This design was run with a modified .lib file in place of the original IHP SG13G2 PDK's. Gate delays, capacitances and power were changed (see the excerpt below), so these are not the results of the original IHP SG13G2. The PDK's .lef, .gds and wire RC files are unchanged.

===== src/rtl/pump_pkg.sv =====
// Shared types and helpers for the pump scheduler slice.
package pump_pkg;

    localparam logic [1:0] ENC_IDLE = 2'd0;
    localparam logic [1:0] ENC_LEAD = 2'd1;
    localparam logic [1:0] ENC_LAG  = 2'd2;
    localparam logic [1:0] ENC_BOTH = 2'd3;

    typedef enum logic [1:0] {
        IDLE = ENC_IDLE,
        LEAD = ENC_LEAD,
        LAG  = ENC_LAG,
        BOTH = ENC_BOTH
    } state_t;

    // Bits needed to hold 0..maxval, never less than one.
    function automatic int unsigned cnt_width(input int unsigned maxval);
        if (maxval < 1)
            return 1;
        return $clog2(maxval + 1);
    endfunction

endpackage


===== src/rtl/pump_offtimer.sv =====
// Per-pump anti-short-cycle timer: loads MIN_OFF on pump switch-off, counts down to zero.
module pump_offtimer
    import pump_pkg::*;
#(
    parameter int unsigned MIN_OFF = 4
) (
    input  logic clk,
    input  logic reset,
    input  logic load,
    output logic zero
);

    localparam int unsigned W = cnt_width(MIN_OFF);

    logic [W-1:0] count;

    always_ff @(posedge clk) begin
        if (reset)
            count <= '0;
        else if (load)
            count <= W'(MIN_OFF);
        else if (count != '0)
            count <= count - 1'b1;
    end

    assign zero = (count == '0);

endmodule


===== src/rtl/pump_scheduler.sv =====
// Two-pump lead/lag scheduler with fault failover, lead rotation and off-time lockout.
// Optional lead run-time swap is enabled by defining PUMP_RUNTIME_SWAP_EN.
module pump_scheduler
    import pump_pkg::*;
#(
    parameter int unsigned MIN_OFF = 4,
    parameter int unsigned MAX_RUN = 16
) (
    input  logic clk,
    input  logic reset,
    input  logic req_one,
    input  logic req_two,
    input  logic fault1,
    input  logic fault2,
    output logic B1,
    output logic B2,
    output logic lead,
    output logic degraded,
    output logic alarm
);

    state_t     state, state_next;
    logic [1:0] want;
    logic       zero1, zero2;
    logic       ok1, ok2, ok_lead, ok_lag, fault_lag;
    logic       lead_next, b1_next, b2_next, b_lead, b_lag, deg_next;
    logic       swap;
    logic [1:0] n_on;

    assign ok1       = !fault1 && (B1 || zero1);
    assign ok2       = !fault2 && (B2 || zero2);
    assign ok_lead   = lead ? ok2 : ok1;
    assign ok_lag    = lead ? ok1 : ok2;
    assign fault_lag = lead ? fault1 : fault2;

    always_comb begin
        want = 2'd0;
        if (req_two)
            want = 2'd2;
        else if (req_one)
            want = 2'd1;

        state_next = IDLE;
        if (want == 2'd2 && ok_lead && ok_lag)
            state_next = BOTH;
        else if (want != 2'd0) begin
            if (ok_lead)
                state_next = LEAD;
            else if (ok_lag)
                state_next = LAG;
        end
    end

`ifdef PUMP_RUNTIME_SWAP_EN
    localparam int unsigned RW = cnt_width(MAX_RUN);

    logic [RW-1:0] run_cnt, run_cnt_next;

    // At the limit the counter holds until the lag pump is able to take over.
    always_comb begin
        swap         = 1'b0;
        run_cnt_next = '0;
        if (state == LEAD) begin
            if (run_cnt == RW'(MAX_RUN - 1)) begin
                if (ok_lag && state_next == LEAD)
                    swap = 1'b1;
                else
                    run_cnt_next = run_cnt;
            end else begin
                run_cnt_next = run_cnt + 1'b1;
            end
        end
    end

    always_ff @(posedge clk) begin
        if (reset)
            run_cnt <= '0;
        else
            run_cnt <= run_cnt_next;
    end
`else
    assign swap = 1'b0;
`endif

    always_comb begin
        lead_next = lead;
        if (swap)
            lead_next = !lead;
        else if ((state == LEAD || state == BOTH) && state_next == IDLE && !fault_lag)
            lead_next = !lead;

        b_lead = 1'b0;
        b_lag  = 1'b0;
        case (state_next)
            LEAD:    b_lead = 1'b1;
            LAG:     b_lag  = 1'b1;
            BOTH: begin
                b_lead = 1'b1;
                b_lag  = 1'b1;
            end
            default: ;
        endcase

        b1_next  = lead_next ? b_lag  : b_lead;
        b2_next  = lead_next ? b_lead : b_lag;
        n_on     = {1'b0, b1_next} + {1'b0, b2_next};
        deg_next = (want != 2'd0) && (n_on < want);
    end

    always_ff @(posedge clk) begin
        if (reset) begin
            state    <= IDLE;
            lead     <= 1'b0;
            B1       <= 1'b0;
            B2       <= 1'b0;
            degraded <= 1'b0;
            alarm    <= 1'b0;
        end else begin
            state    <= state_next;
            lead     <= lead_next;
            B1       <= b1_next;
            B2       <= b2_next;
            degraded <= deg_next;
            alarm    <= fault1 && fault2;
        end
    end

    pump_offtimer #(.MIN_OFF(MIN_OFF)) u_off1 (
        .clk   (clk),
        .reset (reset),
        .load  (B1 && !b1_next),
        .zero  (zero1)
    );

    pump_offtimer #(.MIN_OFF(MIN_OFF)) u_off2 (
        .clk   (clk),
        .reset (reset),
        .load  (B2 && !b2_next),
        .zero  (zero2)
    );

endmodule


===== config.mk =====
export PLATFORM = ihp-sg13g2
export DESIGN_NAME = pump_scheduler
export DESIGN_NICKNAME = d
export VERILOG_FILES = /design/src/rtl/pump_pkg.sv /design/src/rtl/pump_offtimer.sv /design/src/rtl/pump_scheduler.sv
export SDC_FILE = /design/constraint.sdc
export NUM_CORES = 1
export LEC_CHECK = 0
export ABC_AREA = 1
export BUFFER_PORTS_ARGS = -buffer_cell sg13g2_buf_4
export CORE_AREA = 22 22 85 88
export DETAILED_ROUTE_END_ITERATION = 8
export DIE_AREA = 0 0 107 110
export LIB_FILES = /design/modified/sg13g2_stdcell_typ_1p20V_25C.lib
export SLEW_MARGIN = 20
export SYNTH_ARGS = -nofsm -noshare
export SYNTH_HDL_FRONTEND = slang
export SYNTH_SLANG_ARGS = --single-unit

===== constraint.sdc =====
create_clock -name clk -period 2 [get_ports clk]
set_input_delay 0.4 -clock clk [delete_from_list [all_inputs] [get_ports clk]]
set_output_delay 0.4 -clock clk [all_outputs]
set_load 0.005 [all_outputs]

===== ihp-sg13g2_excerpts/config.mk =====
# Excerpt of ihp-sg13g2/config.mk
# A value set with ?= is a default, which the design's own settings replace.
export DONT_USE_CELLS += \
sg13g2_lgcp_1 \
sg13g2_sighold \
sg13g2_slgcp_1 \
sg13g2_dfrbp_2
export CORE_MARGIN ?= 17.5
export PLACE_DENSITY ?= 0.65
export MIN_ROUTING_LAYER    ?= Metal2
export MAX_ROUTING_LAYER    ?= Metal5

===== ihp-sg13g2_excerpts/tech.lef =====
# Excerpt of ihp-sg13g2/lef/sg13g2_tech.lef
LAYER Metal2
  TYPE ROUTING ;
  DIRECTION VERTICAL ;
  PITCH 0.48 ;
  WIDTH 0.20 ;
END Metal2
LAYER Metal3
  TYPE ROUTING ;
  DIRECTION HORIZONTAL ;
  PITCH 0.42 ;
  WIDTH 0.20 ;
END Metal3
LAYER Metal4
  TYPE ROUTING ;
  DIRECTION VERTICAL ;
  PITCH 0.48 ;
  WIDTH 0.20 ;
END Metal4
LAYER Metal5
  TYPE ROUTING ;
  DIRECTION HORIZONTAL ;
  PITCH 0.42 ;
  WIDTH 0.20 ;
END Metal5
# Excerpt of ihp-sg13g2/lef/sg13g2_stdcell.lef
SITE CoreSite
  CLASS CORE ;
  SIZE 0.48 BY 3.78 ;
END CoreSite

===== ihp-sg13g2_excerpts/setRC.tcl =====
# Excerpt of ihp-sg13g2/setRC.tcl
# kohm/um and pF/um, for estimates until the routed wires are extracted.
set_layer_rc -layer Metal2 -resistance 2.53519E-03 -capacitance 1.69121E-04
set_layer_rc -layer Metal3 -resistance 1.54329E-03 -capacitance 1.82832E-04
set_layer_rc -layer Metal4 -resistance 6.31424E-04 -capacitance 1.66454E-04
set_layer_rc -layer Metal5 -resistance 6.84051E-04 -capacitance 8.57431E-05
set_wire_rc -signal -resistance 2.07259E-03 -capacitance 1.73072E-04
set_wire_rc -clock -resistance 2.48603E-03 -capacitance 1.44812E-04

===== ihp-sg13g2_excerpts/modified/cells.lib =====
/* modified .lib (not the original values) */
/* An excerpt, not the whole library; the values are the modified ones that the flow read. It holds,
   for a selection of cell families, the type with the most total area after synthesis. It also
   covers part of the worst setup path after layout. Some of that path's arcs have their delay
   table, with only the index points near the path's slews and loads. Further tables are examples,
   with their first few index points only. Everything else is left out. */
/* /design/modified/sg13g2_stdcell_typ_1p20V_25C.lib (modified) */
library (sg13g2_stdcell_typ_1p20V_25C) {
  delay_model : table_lookup;
  capacitive_load_unit (1,pf);
  leakage_power_unit : "1pW";
  time_unit : "1ns";
  voltage_unit : "1V";
  nom_voltage : 1.2;
  power_lut_template (POWER_7x7ds1) {
    variable_1 : input_transition_time;
    variable_2 : total_output_net_capacitance;
  }
  lu_table_template (TIMING_DELAY_7x7ds1) {
    variable_1 : input_net_transition;
    variable_2 : total_output_net_capacitance;
  }
  power_lut_template (passive_POWER_7x1ds1) {
    variable_1 : input_transition_time;
  }
  cell (sg13g2_a21oi_1) {
    area : 9.072;
    cell_leakage_power : 174.005;
    pin (Y) {
      direction : "output";
      function : "!((A1*A2)+B1)";
      timing () {
        related_pin : "A1";
        timing_sense : negative_unate;
        timing_type : combinational;
        cell_rise (TIMING_DELAY_7x7ds1) {
          index_1 ("0.0186, 0.0966");
          index_2 ("0.001, 0.0234, 0.039");
          values ( \
            "0.0422192, 0.160833, 0.241862", \
            "0.065383, 0.190046, 0.271457" \
          );
        }
      }
      internal_power () {
        related_pin : "B1";
        rise_power (POWER_7x7ds1) {
          index_1 ("0.0186, 0.0966");
          index_2 ("0.001, 0.0234");
          values ( \
            "0.00154335, 0.00185128", \
            "0.00150244, 0.00168001" \
          );
        }
      }
    }
    pin (A1) {
      direction : "input";
      capacitance : 0.00253169;
    }
    pin (A2) {
      direction : "input";
      capacitance : 0.00256157;
    }
    pin (B1) {
      direction : "input";
      capacitance : 0.00241776;
    }
  }
  cell (sg13g2_buf_4) {
    area : 14.5152;
    pin (X) {
      direction : "output";
      function : "A";
      timing () {
        related_pin : "A";
        timing_sense : positive_unate;
        timing_type : combinational;
        cell_fall (TIMING_DELAY_7x7ds1) {
          index_1 ("0.0186, 0.0966");
          index_2 ("0.001, 0.0936");
          values ( \
            "0.0549512, 0.111448", \
            "0.0878637, 0.145248" \
          );
        }
      }
    }
    pin (A) {
      direction : "input";
      capacitance : 0.00262853;
    }
  }
  cell (sg13g2_dfrbpq_1) {
    area : 48.9888;
    cell_leakage_power : 587.093;
    pin (Q) {
      direction : "output";
      function : "IQ";
      timing () {
        related_pin : "CLK";
        timing_sense : non_unate;
        timing_type : rising_edge;
        cell_rise (TIMING_DELAY_7x7ds1) {
          index_1 ("0.0186, 0.0966, 0.174");
          index_2 ("0.001, 0.0234");
          values ( \
            "0.15006, 0.212694", \
            "0.186128, 0.249314", \
            "0.21077, 0.27384" \
          );
        }
      }
    }
    pin (CLK) {
      direction : "input";
      capacitance : 0.0026312;
      internal_power () {
        rise_power (passive_POWER_7x1ds1) {
          index_1 ("0.0186, 0.0966");
          values ( \
            "0.00718042, 0.00692933" \
          );
        }
      }
    }
    pin (D) {
      direction : "input";
      capacitance : 0.00134864;
    }
    pin (RESET_B) {
      direction : "input";
      capacitance : 0.00483233;
    }
    ff (IQ,IQN) {
      clear : "RESET_B'";
      clocked_on : "CLK";
      next_state : "D";
    }
  }
  cell (sg13g2_inv_1) {
    area : 5.4432;
    cell_leakage_power : 97.655;
    pin (Y) {
      direction : "output";
      function : "!(A)";
      timing () {
        related_pin : "A";
        timing_sense : negative_unate;
        timing_type : combinational;
        cell_rise (TIMING_DELAY_7x7ds1) {
          index_1 ("0.0186, 0.0966");
          index_2 ("0.001, 0.0234");
          values ( \
            "0.0318753, 0.13159", \
            "0.0617418, 0.197437" \
          );
        }
      }
    }
    pin (A) {
      direction : "input";
      capacitance : 0.0025807;
    }
  }
  cell (sg13g2_inv_2) {
    area : 7.2576;
    pin (Y) {
      direction : "output";
      function : "!(A)";
      timing () {
        related_pin : "A";
        timing_sense : negative_unate;
        timing_type : combinational;
        cell_rise (TIMING_DELAY_7x7ds1) {
          index_1 ("0.0186, 0.0966");
          index_2 ("0.001, 0.0468, 0.078");
          values ( \
            "0.0277168, 0.130668, 0.197701", \
            "0.0521784, 0.19641, 0.26613" \
          );
        }
      }
    }
    pin (A) {
      direction : "input";
      capacitance : 0.00510739;
    }
  }
  cell (sg13g2_nand2_2) {
    area : 10.8864;
    pin (Y) {
      direction : "output";
      function : "!(A*B)";
      timing () {
        related_pin : "A";
        timing_sense : negative_unate;
        timing_type : combinational;
        cell_rise (TIMING_DELAY_7x7ds1) {
          index_1 ("0.0186, 0.0966");
          index_2 ("0.001, 0.0468");
          values ( \
            "0.0184003, 0.0780238", \
            "0.0350747, 0.116417" \
          );
        }
      }
    }
    pin (A) {
      direction : "input";
      capacitance : 0.00542387;
    }
    pin (B) {
      direction : "input";
      capacitance : 0.00554174;
    }
  }
  cell (sg13g2_nand3_1) {
    area : 9.072;
    cell_leakage_power : 74.9789;
    pin (Y) {
      direction : "output";
      function : "!(A*B*C)";
      timing () {
        related_pin : "C";
        timing_sense : negative_unate;
        timing_type : combinational;
        cell_fall (TIMING_DELAY_7x7ds1) {
          index_1 ("0.0966, 0.174, 0.3294");
          index_2 ("0.001, 0.0234");
          values ( \
            "0.0746036, 0.201387", \
            "0.0899001, 0.225165", \
            "0.110924, 0.265886" \
          );
        }
      }
      internal_power () {
        related_pin : "C";
        rise_power (POWER_7x7ds1) {
          index_1 ("0.0186, 0.0966");
          index_2 ("0.001, 0.0234, 0.039");
          values ( \
            "0.00130389, 0.0013105, 0.00128853", \
            "0.00118618, 0.00125134, 0.00124813" \
          );
        }
      }
    }
    pin (A) {
      direction : "input";
      capacitance : 0.00279338;
    }
    pin (B) {
      direction : "input";
      capacitance : 0.00291921;
    }
    pin (C) {
      direction : "input";
      capacitance : 0.00288979;
    }
  }
  cell (sg13g2_nor2_2) {
    area : 10.8864;
    cell_leakage_power : 157.568;
    pin (Y) {
      direction : "output";
      function : "!(A+B)";
      timing () {
        related_pin : "B";
        timing_sense : negative_unate;
        timing_type : combinational;
        cell_rise (TIMING_DELAY_7x7ds1) {
          index_1 ("0.0186, 0.0966");
          index_2 ("0.001, 0.0234, 0.039");
          values ( \
            "0.0456595, 0.145996, 0.213113", \
            "0.0758298, 0.195866, 0.26449" \
          );
        }
      }
    }
    pin (A) {
      direction : "input";
      capacitance : 0.00504889;
    }
    pin (B) {
      direction : "input";
      capacitance : 0.00487576;
    }
  }
  cell (sg13g2_o21ai_1) {
    area : 9.072;
    cell_leakage_power : 222.886;
    pin (Y) {
      direction : "output";
      function : "!((A1+A2)*B1)";
      timing () {
        related_pin : "A1";
        timing_sense : negative_unate;
        timing_type : combinational;
        cell_rise (TIMING_DELAY_7x7ds1) {
          index_1 ("0.0186, 0.0966");
          index_2 ("0.001, 0.0234");
          values ( \
            "0.0882308, 0.295188", \
            "0.12586, 0.337962" \
          );
        }
      }
    }
    pin (A1) {
      direction : "input";
      capacitance : 0.00236009;
    }
    pin (A2) {
      direction : "input";
      capacitance : 0.00233842;
    }
    pin (B1) {
      direction : "input";
      capacitance : 0.00224674;
    }
  }
  cell (sg13g2_or3_1) {
    area : 12.7008;
    cell_leakage_power : 185.323;
    pin (X) {
      direction : "output";
      function : "(A+B+C)";
      timing () {
        related_pin : "A";
        timing_sense : positive_unate;
        timing_type : combinational;
        cell_rise (TIMING_DELAY_7x7ds1) {
          index_1 ("0.0186, 0.0966, 0.174");
          index_2 ("0.001, 0.0234, 0.039");
          values ( \
            "0.0581008, 0.118977, 0.158316", \
            "0.0948978, 0.156129, 0.195432", \
            "0.119915, 0.182129, 0.221398" \
          );
        }
      }
    }
    pin (A) {
      direction : "input";
      capacitance : 0.00186785;
    }
    pin (B) {
      direction : "input";
      capacitance : 0.00181989;
    }
    pin (C) {
      direction : "input";
      capacitance : 0.00173022;
    }
  }
  cell (sg13g2_tiehi) {
    area : 7.2576;
    cell_leakage_power : 63.8727;
    pin (L_HI) {
      direction : "output";
      function : "1";
    }
  }
}

(results with the modified .lib)
### Use of the excerpt's cells after synthesis

Cells by type
* dfrbpq_1: number 12, area of all instances 587.9 um2
* nand3_1: number 18, area of all instances 163.3 um2
* a21oi_1: number 9, area of all instances 81.6 um2
* nand2_2: number 7, area of all instances 76.2 um2
* inv_1: number 10, area of all instances 54.4 um2
* o21ai_1: number 4, area of all instances 36.3 um2
* inv_2: number 3, area of all instances 21.8 um2
* nor2_2: number 2, area of all instances 21.8 um2
* or3_1: number 1, area of all instances 12.7 um2
* tiehi: number 1, area of all instances 7.3 um2
* other types (6): number 15, area of all instances 134.3 um2
* all cells: number 82, area of all instances 1197.5 um2

### Slew, load and delay along the final worst setup path

Loads are pin plus wire capacitance. Wire resistance can move a delay away from a plain table lookup.

* path kind: input port to flip-flop
* arrival at the input port: 0.4000 ns

Arcs
* buf_4: arc A -> X, edge in and out fall -> fall, input wire delay 0.0000 ns, input slew 0.0001 ns, load 0.0031 pF, arc delay 0.0484 ns, arrival at the output 0.4485 ns
* inv_1: arc A -> Y, edge in and out fall -> rise, input wire delay 0.0000 ns, input slew 0.0152 ns, load 0.0204 pF, arc delay 0.1155 ns, arrival at the output 0.5640 ns
* nand2_2: arc B -> Y, edge in and out rise -> fall, input wire delay 0.0002 ns, input slew 0.1352 ns, load 0.0171 pF, arc delay 0.0962 ns, arrival at the output 0.6604 ns
* nand2_2: arc A -> Y, edge in and out fall -> rise, input wire delay 0.0002 ns, input slew 0.0647 ns, load 0.0070 pF, arc delay 0.0378 ns, arrival at the output 0.6983 ns
* nand2_2: arc B -> Y, edge in and out rise -> fall, input wire delay 0.0001 ns, input slew 0.0358 ns, load 0.0094 pF, arc delay 0.0519 ns, arrival at the output 0.7503 ns
* nor2_2: arc B -> Y, edge in and out fall -> rise, input wire delay 0.0001 ns, input slew 0.0373 ns, load 0.0138 pF, arc delay 0.1130 ns, arrival at the output 0.8634 ns
* nand3_1: arc C -> Y, edge in and out rise -> fall, input wire delay 0.0002 ns, input slew 0.1096 ns, load 0.0088 pF, arc delay 0.1220 ns, arrival at the output 0.9856 ns
* nand3_1: arc B -> Y, edge in and out fall -> rise, input wire delay 0.0001 ns, input slew 0.0879 ns, load 0.0097 pF, arc delay 0.0756 ns, arrival at the output 1.0613 ns
* nand3_1: arc A -> Y, edge in and out rise -> fall, input wire delay 0.0000 ns, input slew 0.0586 ns, load 0.0064 pF, arc delay 0.0820 ns, arrival at the output 1.1433 ns
* inv_2: arc A -> Y, edge in and out fall -> rise, input wire delay 0.0001 ns, input slew 0.0849 ns, load 0.0019 pF, arc delay 0.0512 ns, arrival at the output 1.1947 ns

* arrival: 1.1947 ns
* data required time: 2.0281 ns
* slack: 0.8335 ns

(results with the modified .lib)
==> impl_results.md <==
- Wire length on Metal2: 1020 um
- Simple-gate share of the synthesized area: 0.295
- Status: finished, final reports clean
- Crit start category: primary input
- Tcrit/Tclk final: 0.583
- Crit Path Max Fanout: 4
- # Taps: 0
- Proportion of synthesized area in mux cells: 0
- Ratio of cells with drive above 1 in the final layout: 0.283
- Max Cap Viol: 0
- Slew HR: 0.920
- Area Overhead vs Synth: 21.1%
- H-Tree Level Count: 1
- Top cell type's share of synthesized area: 0.491
- Hold Vio Cnt, Final: 0
- Initial DRC count: 40
- Clk slew on worst S/H paths: 60 ps
- Peak supply drop: 1.05 mV
- Seq. cell area: 588 um^2
- Min Tclk post-route: between 1000 and 1500 ps
- Final setup violating endpoints: 0
- CTS Buf Count: 3
- Syn Std Cell Area: 0.00120 mm^2
- Final Skew: approximately 2.8 ps
- Yosys cell types: 16
- Setup TNS: 0 ps
- Compound-Gate Fraction of Synth Area: 0.0985
- CTS tree: done
- Slew Viols, Final: 0
- Path type of the worst setup path: primary input to flip-flop
- FMAX: 0.857 GHz
- Die H: 110 um
- Fin cells: 106
- PwrDens: 238 mW/mm^2
- FF+latch count, synth: 12
- Vias in the first global route: 560
- Row cnt: 17
- Fin Hold WS: 330 ps
- Clock Latency Late Sink: around 140 ps
- Worst Hold Class: flip-flop to flip-flop
- Multi-input gate area: 472 um^2
- Most frequent cells in the layout: nand3_1 (18), dfrbpq_1 (12), tiehi (12), inv_1 (10), buf_4 (10)
- Core Region: 0.00404 mm^2
- Routed wl Metal4: 73 um
- Wire per inst: 18.0 um
- Starting Density: 0.296
- N_diodes: 0
- Root Driver: buf_2
- Post-route ant nets: 0
- RSZ-0062 raised after global routing: false
- # IOs: 11
- Clock Path Buffers: 2
- Cell taking the most area after synthesis: dfrbpq_1
- Metal3 WL post-DR: 814 um
- CTS resizes: 0
- Largest net degree at the start of global routing: 8
- Lkg Pwr: 185 nW
- Vias per cell: ~5.4
- Drt total wl: 1900 um
- Sequential area share after synthesis: 0.491
- CP required: 2030 ps
- First-pass GRT wire length: roughly 3300 um
- Syn_area_per_cell: 14.6 um^2
- Initial antenna violation count: 0
- Most common cell after layout, fill and taps aside: nand3_1
- Hold_buf cts: 0
- Ranking of synthesized cells by area: dfrbpq_1 (49%), nand3_1 (14%), a21oi_1 (6.8%)
- Largest family of logic cells by synthesized area: simple AND/OR/NAND/NOR gates
- YS warnings: 1
- GRT Util Overall: 0.0259
- Buffers on Ports: 10
- Pins over their fanout limit: 0
- Final GP Congestion: 0.457
- Gr ovfl total: 0
- CP endpoint kind: flip-flop
- DP HPWL: between 1500 and 2000 um
- DRT Pass-1 Iters: 4
- # Post-CTS Setup Buffers: 0
- Synth Flop Type: dfrbpq_1
- DP Cell Count: 103
- Total number of vias: 568
- Sink Count: 12
- Die Wd: 107 um
- Post-synthesis xor/xnor area fraction: 0
- Filler cells: 277
- Final net count: 114
- Post-Syn Instances: 82
- Worst-margin pin slew: 200 ps
- Die Area: 0.0118 mm^2
- WP data arrival: 1190 ps
- Number of remaining DRC errors: 0
- Final total power: 0.346 mW
==> flip-flops by register name, summed over array words and instances (netlist names) <==
| signal | cells |
|---|---|
| B2 | 1 |
| B1 | 1 |
| degraded | 1 |
| alarm | 1 |
| state | 1 |
| u_off2.count | 3 |
| u_off1.count | 3 |
| lead | 1 |
==> through the flow <==
step                      setup slack (ps)   util  cell area (um^2)
after floorplan                        888      -              1280
after global placement                 736  0.352              1420
after detailed placement               696  0.352              1420
after CTS                              845  0.359              1450
after global routing                   690  0.359              1450
final                                  833  0.359              1450
==> synthesized netlist by cell type (2+ instances only) <==
master    count
a21oi_1       9
dfrbpq_1     12
inv_1        10
inv_2         3
inv_4         5
nand2_1       6
nand2_2       7
nand3_1      18
nor2_2        2
o21ai_1       4
==> area by class of cell <==
cell class                 instances  share of cell area
clock buffer                       3              0.0188
multi-input combinational         51               0.325
sequential                        12               0.406
timing repair buffer              10               0.100
tie                               12              0.0601
inverter                          18              0.0901
==> report_power, final <==
| group | internal [mW] | total [mW] | switching [mW] |
|---|---|---|---|
| Sequential | 0.221 | 0.228 | 0.00669 |
| Combinational | 0.0184 | 0.0506 | 0.0322 |
| Clock | 0.0228 | 0.0672 | 0.0442 |
| Total | 0.262 | 0.346 | 0.0831 |
==> cells by family after synthesis <==
kind of cell,after synthesis
other,1
AOI/OAI and AO/OA,13
DFF,12
and+or+nand+nor,38
buffers and inverters,18
==> layer usage <==
metal | part of all wire | up-vias | global-route usage
Metal2 | 0.53 | 232 | 0.0690
Metal3 | 0.43 | 22 | 0.0379
Metal5 | 0 | - | 0
Metal1 | - | 314 | -
Metal4 | 0.038 | 0 | 0
==> final timing paths <==
kind,slack [ps],cells past startpoint,startpoint,endpoint
max reg2reg,880,11,u_off2.count[0],u_off1.count[1]
min reg2reg,330,2,B1,u_off1.count[2]
min,330,2,B1,u_off1.count[2]
max,830,10,fault1,u_off1.count[1]
==> critical path: stages <==
cell and delay, ps:
buf_4 50, inv_1 120, nand2_2 100, nand2_2 40, nand2_2 50, nor2_2 110
nand3_1 120, nand3_1 80, nand3_1 80, inv_2 50
Power figures use the tool's default switching activity.
